### config.mk
export PLATFORM = ihp-sg13g2
export DESIGN_NAME = prog_loader_flat
export DESIGN_NICKNAME = d
export VERILOG_FILES = /design/src/rtl/prog_loader_if.sv /design/src/rtl/prog_loader.sv /design/src/flat_wrapper.sv
export SDC_FILE = /design/constraint.sdc
export NUM_CORES = 1
export LEC_CHECK = 0
export ABC_AREA = 1
export BUFFER_PORTS_ARGS = -buffer_cell sg13g2_buf_1
export CAP_MARGIN = 20
export CORE_UTILIZATION = 45
export CTS_BUF_LIST = sg13g2_buf_4 sg13g2_buf_8 sg13g2_buf_16
export CTS_CLUSTER_DIAMETER = 30
export DETAILED_ROUTE_END_ITERATION = 6
export PLACE_DENSITY = 0.77
export SETUP_SLACK_MARGIN = 0.1
export SKIP_LAST_GASP = 1
export SYNTH_ARGS = -nofsm -noshare
export SYNTH_HDL_FRONTEND = slang
export SYNTH_SLANG_ARGS = --single-unit
### constraint.sdc
create_clock -name CLK -period 4.77 [get_ports CLK]
set_input_delay 1.431 -clock CLK [delete_from_list [all_inputs] [get_ports CLK]]
set_output_delay 1.431 -clock CLK [all_outputs]
set_load 0.02 [all_outputs]
### src/rtl/prog_loader_if.sv
// Byte-stream input and memory-write port of the program loader, bundled so the
// loader and its environment share one set of handshake and bus wires.
interface prog_loader_if;
  logic        byte_valid;
  logic [7:0]  byte_data;
  logic        byte_ready;
  logic [31:0] Addr;
  logic [31:0] W_data;
  logic        W;
  logic        R;
  logic        ld_active;
  logic        cpu_reset;
  logic        done;
  logic        err;

  modport master (
    input  byte_valid, byte_data,
    output byte_ready, Addr, W_data, W, R, ld_active, cpu_reset, done, err
  );

  modport slave (
    output byte_valid, byte_data,
    input  byte_ready, Addr, W_data, W, R, ld_active, cpu_reset, done, err
  );
endinterface

### src/rtl/prog_loader.sv
// Program loader: takes a little-endian word count plus that many little-endian
// 32-bit words from a byte stream and writes them to consecutive memory words.
module prog_loader #(
  parameter logic [31:0] BASE_ADDR = 32'd4096,
  parameter int          MAX_WORDS = 1024
) (
  input logic             CLK,
  input logic             RESET,
  prog_loader_if.master   bus
);

  typedef enum logic [2:0] {
    HDR0  = 3'd0,
    HDR1  = 3'd1,
    WBYTE = 3'd2,
    WRITE = 3'd3,
    DONE  = 3'd4,
    ERR   = 3'd5
  } state_t;

  localparam logic [15:0] MAX_N = 16'(MAX_WORDS);

  state_t      state_q, state_d;
  logic [15:0] n_q, n_d;
  logic [10:0] word_idx_q, word_idx_d;
  logic [1:0]  byte_idx_q, byte_idx_d;
  logic [23:0] asm_q, asm_d;
  logic [31:0] addr_q, addr_d;
  logic [31:0] wdata_q, wdata_d;
  logic        w_q, w_d;
  logic        rdy_s;
  logic [15:0] n_new_s;
  logic [15:0] next_count_s;

  // State and datapath registers; reset clears everything immediately.
  always_ff @(posedge CLK or posedge RESET) begin
    if (RESET) begin
      state_q    <= HDR0;
      n_q        <= 16'd0;
      word_idx_q <= 11'd0;
      byte_idx_q <= 2'd0;
      asm_q      <= 24'd0;
      addr_q     <= 32'd0;
      wdata_q    <= 32'd0;
      w_q        <= 1'b0;
    end else begin
      state_q    <= state_d;
      n_q        <= n_d;
      word_idx_q <= word_idx_d;
      byte_idx_q <= byte_idx_d;
      asm_q      <= asm_d;
      addr_q     <= addr_d;
      wdata_q    <= wdata_d;
      w_q        <= w_d;
    end
  end

  // Next-state and datapath logic. Addr/W_data/W are loaded on the edge that
  // accepts a word's last byte, so they are already stable throughout WRITE.
  always_comb begin
    state_d      = state_q;
    n_d          = n_q;
    word_idx_d   = word_idx_q;
    byte_idx_d   = byte_idx_q;
    asm_d        = asm_q;
    addr_d       = addr_q;
    wdata_d      = wdata_q;
    w_d          = 1'b0;
    rdy_s        = 1'b0;
    n_new_s      = {bus.byte_data, n_q[7:0]};
    next_count_s = {5'd0, word_idx_q} + 16'd1;

    case (state_q)
      HDR0: begin
        rdy_s = 1'b1;
        if (bus.byte_valid) begin
          n_d     = {n_q[15:8], bus.byte_data};
          state_d = HDR1;
        end else begin
          state_d = HDR0;
        end
      end
      HDR1: begin
        rdy_s = 1'b1;
        if (bus.byte_valid) begin
          n_d        = n_new_s;
          word_idx_d = 11'd0;
          byte_idx_d = 2'd0;
          if (n_new_s == 16'd0) begin
            state_d = DONE;
          end else if (n_new_s > MAX_N) begin
            state_d = ERR;
          end else begin
            state_d = WBYTE;
          end
        end else begin
          state_d = HDR1;
        end
      end
      WBYTE: begin
        rdy_s = 1'b1;
        if (bus.byte_valid) begin
          byte_idx_d = byte_idx_q + 2'd1;
          case (byte_idx_q)
            2'd0: asm_d[7:0]   = bus.byte_data;
            2'd1: asm_d[15:8]  = bus.byte_data;
            2'd2: asm_d[23:16] = bus.byte_data;
            2'd3: begin
              w_d     = 1'b1;
              addr_d  = BASE_ADDR + {19'd0, word_idx_q, 2'b00};
              wdata_d = {bus.byte_data, asm_q};
              state_d = WRITE;
            end
            default: state_d = HDR0;
          endcase
        end else begin
          state_d = WBYTE;
        end
      end
      WRITE: begin
        word_idx_d = word_idx_q + 11'd1;
        if (next_count_s == n_q) begin
          state_d = DONE;
        end else begin
          state_d = WBYTE;
        end
      end
      DONE:    state_d = DONE;
      ERR:     state_d = ERR;
      default: state_d = HDR0;
    endcase
  end

  assign bus.byte_ready = rdy_s & ~RESET;
  assign bus.Addr       = addr_q;
  assign bus.W_data     = wdata_q;
  assign bus.W          = w_q;
  assign bus.R          = 1'b0;
  assign bus.ld_active  = (state_q != DONE);
  assign bus.cpu_reset  = (state_q != DONE);
  assign bus.done       = (state_q == DONE);
  assign bus.err        = (state_q == ERR);

endmodule

### src/flat_wrapper.sv
// flat-port wrapper written by rule: the top's interface ports become plain ports
module prog_loader_flat 
#(
  parameter logic [31:0] BASE_ADDR = 32'd4096,
  parameter int          MAX_WORDS = 1024
)
  (CLK, RESET, bus_byte_valid, bus_byte_data, bus_byte_ready, bus_Addr, bus_W_data, bus_W, bus_R, bus_ld_active, bus_cpu_reset, bus_done, bus_err);
  prog_loader_if bus_i ();
  input logic CLK;
  input logic RESET;
  input wire logic [$bits(bus_i.byte_valid)-1:0] bus_byte_valid;
  input wire logic [$bits(bus_i.byte_data)-1:0] bus_byte_data;
  output wire logic [$bits(bus_i.byte_ready)-1:0] bus_byte_ready;
  output wire logic [$bits(bus_i.Addr)-1:0] bus_Addr;
  output wire logic [$bits(bus_i.W_data)-1:0] bus_W_data;
  output wire logic [$bits(bus_i.W)-1:0] bus_W;
  output wire logic [$bits(bus_i.R)-1:0] bus_R;
  output wire logic [$bits(bus_i.ld_active)-1:0] bus_ld_active;
  output wire logic [$bits(bus_i.cpu_reset)-1:0] bus_cpu_reset;
  output wire logic [$bits(bus_i.done)-1:0] bus_done;
  output wire logic [$bits(bus_i.err)-1:0] bus_err;
  assign bus_i.byte_valid = bus_byte_valid;
  assign bus_i.byte_data = bus_byte_data;
  assign bus_byte_ready = bus_i.byte_ready;
  assign bus_Addr = bus_i.Addr;
  assign bus_W_data = bus_i.W_data;
  assign bus_W = bus_i.W;
  assign bus_R = bus_i.R;
  assign bus_ld_active = bus_i.ld_active;
  assign bus_cpu_reset = bus_i.cpu_reset;
  assign bus_done = bus_i.done;
  assign bus_err = bus_i.err;
  prog_loader #(.BASE_ADDR(BASE_ADDR), .MAX_WORDS(MAX_WORDS)) u_core (.CLK(CLK), .RESET(RESET), .bus(bus_i));
endmodule
==> results of run 1 <==
==> logic make-up (layout without fill, tap and decap cells) <==
kind of cell | count (synthesis) | count (layout) | synth area share, %
buffers and inverters | 77 | 160 | 6.44
AO/OA/AOI/OAI | 78 | 78 | 8.95
other | 1 | 21 | 0.0904
XOR/XNOR | 7 | 7 | 1.27
multiplexers | 24 | 24 | 5.43
flip-flops | 101 | 101 | 61.7
AND/OR/NAND/NOR | 164 | 164 | 16.2
==> cell usage in the layout, fill, tap and decap left out, drive strengths merged <==
cell,n
a22oi,2
nand3,17
nand2,86
and3,1
inv,47
mux2,24
tielo,21
nor4,2
nor2,41
a21o,2
xor2,2
o21ai,46
nand2b,1
nand4,6
nor2b,3
or2,1
a21oi,28
buf,113
dfrbpq,101
xnor2,5
nor3,6
==> final cells by class <==
type                    instances  area [um^2]  share of cell area, %
clock buffers                  17          740                   7.91
clock inverters                11         59.9                  0.640
inverters                      36          205                   2.19
multi-input cells             273         2550                   27.3
flip-flops and latches        101         4950                   52.9
tie cells                      21          152                   1.63
repair buffers                 96          697                   7.45
==> critical path, cell delays in order <==
cell and delay (ns):
buf_1 0.06, inv_2 0.03, nand3_1 0.07, inv_1 0.04, buf_1 0.12
==> how the worst max path moves through the flow <==
stage	endpoint	depth (start not counted)	slack (ns)
finish	bus_byte_ready	5	1.58
global route	bus_byte_ready	5	1.54
detailed placement	bus_byte_ready	5	1.57
CTS	bus_byte_ready	5	1.57
floorplan	bus_byte_ready	3	0.85
global placement	bus_byte_ready	5	1.57
==> flip-flops by register name (all words and copies together), names as in the netlist <==
| name | count |
|---|---|
| u_core.n_q | 16 |
| u_core.bus.W_data | 32 |
| u_core.bus.Addr | 12 |
| u_core.word_idx_q | 11 |
| u_core.state_q | 3 |
| u_core.byte_idx_q | 2 |
| u_core.bus.W | 1 |
| u_core.asm_q | 24 |
==> layer usage <==
layer	vias to the layer above	global-route usage (%)
Metal1	1721	-
Metal2	1466	16.2
Metal5	-	0
Metal4	0	0.225
Metal3	48	11.8
==> per-stage QoR <==
stage                     utilization (%)  worst slack (ns)  total power (uW)
after floorplan                         -             0.848              1450
after global placement               50.1              1.57              1500
after detailed placement             50.1              1.57              1510
after CTS                            54.7              1.57              2270
after global routing                 54.7              1.54              2340
final                                54.7              1.58              2270
==> where the power goes <==
part / switching [uW] / internal, uW / total, uW
sequential: 48.8 / 1260 / 1310
clock: 248 / 520 / 768
combinational: 120 / 70.2 / 190
==> impl_metrics.toml, run 1 <==
[critical_path]
cp.arrival_ns = 1.75
rrSetupSlack_ns = 2.95
crit_path_start = "RESET"
critPathKind = "in -> out"
worst_r2r_path_depth = 7
start_kind = "primary input"
timing.rr.start = "u_core.state_q[1]"
worst-path-max-fanout = 2
cp.required_ns = 3.34
r2r-end = "u_core.bus.W_data[14]"
crit_path_end_kind = "primary output"

[global_route]
antenna_found_initial = 0
grt_max_degree = 17
grt_pass1_vias = 3456
grt_pass1_wl_um = 22400
grt_util_all_layers_pct = 6.93
grt_overflow_total = 0

[clock_network]
cts_resized = 0
clk_pin_slew_ns = 0.04
postCtsSetupBuffers = 0
cts_hold_buf = 0
ctsRootBufferMaster = "buf_4"
clock-sinks = 101
insertion_delay_ns = 0.47
htree_levels = 4
numCtsBuffers = 17
clk_path_buf_depth = 2
cts_tree = "built"

[sta]
timing.final.crit_share_pct = 66.8
skew_ns = 0.00591
slew_viol_final = 0
hold_ws_ns = 0.291
setup-violations-final = 0
fmax_ghz = 0.314
worst_pin_slew_ns = 0.404
drv_fanout = 1
rsz0062_at_grt = "false"
fin_tns_setup_ns = 0
hold_viol = 0
fin_crit_ns = 3.19
slew_headroom_pct = 83.9

[synth]
synth_seq_area_share_pct = 61.7
synth_area_um2 = 8030
synth_cell_types = 28
yosysMostFrequentCell = "dfrbpq_1"
synthFlopType = "dfrbpq_1"
ys_ff_latch = 101
synthCells = 452
yosys.area.top_type_share_pct = 61.7
netlist_top_cells_area = "dfrbpq_1 62%, nand2_1 7.6%, mux2_1 5.4%"
synth_top_area_cell = "dfrbpq_1"
yosys-top-cells-count = "101 x dfrbpq_1, 84 x nand2_1, 46 x o21ai_1"
yosysWarnings = 1
avgSynthCellArea_um2 = 17.8

[run_status]
violations = "max-fanout violations"
run_status = "finished, violations left"

[route]
vias_per_cell = 5.83
vias = 3235
wl_metal4_um = 294
drt-wirelength-per-cell_um = 25.1
wirelength_um = 13900
ant_nets = 0
top_layer = "Metal4"
drt_iter0_markers = 183
wl_metal2_um = 6890
drc_errors = 0
first_pass_iters = 4
wl_metal3_um = 6740

[power]
ir_drop_uv = 1880
p_leak_uw = 0.531
cellPowerDensity_nw_per_um2 = 242

[placed_design]
dp_cells = 527
hpwl_um = 10600
portBuffers = 60
postPlaceCellArea_um2 = 8550
routabilityCongestion = 0.521

[die]
start_util_pct = 47.0
taps = 0
fp-row-count = 34
dieArea_um2 = 28400
io-pin-count = 82
core_area_um2 = 17100
dieHeight_um = 169
dieWidth_um = 169

[cells_and_area]
stdcell_area_um2 = 9360
layout.nets = 557
finalNonFillerCells = 555
antenna_cells = 0
area_delta_synth_final_pct = 16.6
fill_cells = 941
drive_above_1_share_pct = 4.50

[job]
drv_cap = 0

[min_path]
min_from = "u_core.bus.Addr[12]"
min_to = "u_core.bus.Addr[12]"
min_path_cells = 2
hold_path_class = "reg -> reg"
No activity file was read; power rests on OpenSTA's default activity.
==> inputs of run 2 (changes only) <==
ABC_AREA = 0   (was 1)
PLACE_DENSITY = 0.76   (was 0.77)
clock period = 3.3 ns   (was 4.77 ns; I/O delays follow)
==> run 2 against run 1 <==
Against the previous run: the run still ends with max-fanout violations unresolved; synthesized area is 5.9% higher; die area is 4.7% higher; cell count is 11% lower; flip-flop and latch count stayed put; clock-buffer cell count stayed put; total power is 23% higher; sequential share of layout area is 2.0 points lower; register-to-register slack worse by 1.4 ns; critical endpoint is now bus_err; largest power group unchanged.
==> impl_metrics.toml, run 2 <==
[run_status]
run_status = "finished, violations left"
violations = "max-fanout violations"

[sta]
rsz0062_at_grt = "false"
worst_pin_slew_ns = 0.550
fin_tns_setup_ns = 0
skew_ns = 0.0111
setup-violations-final = 0
drv_fanout = 1
timing.final.crit_share_pct = 70.4
hold_ws_ns = 0.299
slew_headroom_pct = 78.1
slew_viol_final = 0
hold_viol = 0
fmax_ghz = 0.430
fin_crit_ns = 2.32

[min_path]
hold_path_class = "reg -> reg"

[synth]
yosys.area.top_type_share_pct = 58.2
synth_top_area_cell = "dfrbpq_1"
synth_seq_area_share_pct = 58.2
synth_cell_types = 35
synth_area_um2 = 8500
avgSynthCellArea_um2 = 21.8
synthFlopType = "dfrbpq_1"
ys_ff_latch = 101
netlist_top_cells_area = "dfrbpq_1 58%, mux2_1 18%, o21ai_1 2.9%"
yosysMostFrequentCell = "dfrbpq_1"
yosysWarnings = 1
yosys-top-cells-count = "101 x dfrbpq_1, 83 x mux2_1, 29 x buf_1"
synthCells = 390

[clock_network]
cts_tree = "built"
clk_pin_slew_ns = 0.04
clk_path_buf_depth = 2
ctsRootBufferMaster = "buf_4"
cts_resized = 0
cts_hold_buf = 0
clock-sinks = 101
postCtsSetupBuffers = 0
numCtsBuffers = 17
insertion_delay_ns = 0.46
htree_levels = 4

[die]
io-pin-count = 82
dieHeight_um = 172
fp-row-count = 35
start_util_pct = 47.0
dieArea_um2 = 29700
core_area_um2 = 18100
taps = 0
dieWidth_um = 172

[global_route]
antenna_found_initial = 0
grt_pass1_vias = 3321
grt_util_all_layers_pct = 6.82
grt_max_degree = 17
grt_overflow_total = 0
grt_pass1_wl_um = 22800

[cells_and_area]
multi_input_area_um2 = 3070
layout.nets = 495
drive_above_1_share_pct = 5.27
largest_register_ffs = 32
fill_cells = 928
final_common_cell = "dfrbpq_1"
area_delta_synth_final_pct = 14.3
antenna_cells = 0
stdcell_area_um2 = 9720
ff_latch_area_um2 = 4950
utilization_pct = 53.7
layout_common_cells = "101 x dfrbpq_1, 97 x buf_1, 83 x mux2_1"

[critical_path]
cp.required_ns = 2.31
cp.arrival_ns = 1.33
critPathMaxStageDelay_ns = 0.24
r2r-end = "u_core.bus.W_data[19]"
timing.rr.start = "u_core.state_q[2]"
worst-path-max-fanout = 7
crit_path_end_kind = "primary output"
cp-endpoint = "bus_err"
critPathKind = "reg -> out"
crit_path_start = "u_core.state_q[0]"
rrSetupSlack_ns = 1.52
worst_r2r_path_depth = 8
crit_slowest_cell = "dfrbpq_1"
cp_cell_sequence = "buf_1, nor2b_1, and2_1, buf_1"
start_kind = "flop"
cpMostUsedCell = "buf_1"

[route]
vias_per_cell = 6.16
drt-wirelength-per-cell_um = 29.2
ant_nets = 0
drc_errors = 0
wirelength_um = 14400
drt_iter0_markers = 225
first_pass_iters = 4
vias = 3036

[placed_design]
portBuffers = 60
postPlaceCellArea_um2 = 8920
hpwl_um = 10800
routabilityCongestion = 0.517

[power]
p_leak_uw = 0.591
p_total_uw = 2800
ir_drop_uv = 1910
cellPowerDensity_nw_per_um2 = 288

[job]
drv_cap = 0
==> run 2: changes by cell type in the layout (fill, tap and decap cells not counted), moves of 6 or more <==
cell | before | now
o21ai_1 | 46 | 27
inv_1 | 44 | 19
a21oi_1 | 28 | 9
nor2_1 | 40 | 11
nand3_1 | 17 | 11
mux2_1 | 24 | 83
nand2_1 | 84 | 21
==> run 2: kinds of logic after synthesis <==
logic type,Yosys count,synth area share [%]
other cells,1,0.0854
xor+xnor,12,2.05
flops,101,58.2
compound gates,48,5.50
simple gates,93,10.4
buf+inv,50,5.57
mux,85,18.2
==> run 2: area by class of cell <==
| class | count | share of cell area [%] |
|---|---|---|
| clock buffer | 17 | 7.62 |
| clock inverter | 11 | 0.616 |
| inverter | 8 | 0.448 |
| multi-input combinational | 238 | 31.6 |
| sequential | 101 | 50.9 |
| tie | 21 | 1.57 |
| timing repair buffer | 97 | 7.24 |
==> run 2: layer usage <==
layer,global-route usage (%),vias to the layer above,routed length (um)
Metal1,-,1607,-
Metal2,17.1,1385,7800
Metal3,10.8,42,6410
Metal5,0,-,7
Metal4,0,2,188
==> run 2: worst min-delay path by stage <==
stage	endpoint	cells past startpoint	start
5_1_grt	u_core.bus.W_data[1]	1	u_core.asm_q[1]
3_3_place_gp	u_core.bus.Addr[12]	2	u_core.bus.Addr[12]
6_report	u_core.bus.Addr[12]	2	u_core.bus.Addr[12]
3_5_place_dp	u_core.bus.Addr[12]	2	u_core.bus.Addr[12]
2_1_floorplan	u_core.n_q[12]	1	u_core.n_q[12]
4_1_cts	u_core.bus.Addr[12]	2	u_core.bus.Addr[12]
==> run 2: report_power, final <==
part	switching, uW	internal, uW
registers	4.09	1640
logic	39.4	11.8
clock network	355	749
total	398	2400
==> run 2: metrics by stage <==
step	setup WS [ns]	instances
floorplan	0.364	410
global placement	0.819	465
detailed placement	0.750	465
CTS	0.953	493
global route	0.850	493
finish	0.976	493
==> run 2: critical path: cells and delay by family (launching register included) <==
kind,cells,cell delay [ns]
flip-flops,1,0.24
AND/OR/NAND/NOR,2,0.34
buffers and inverters,2,0.30
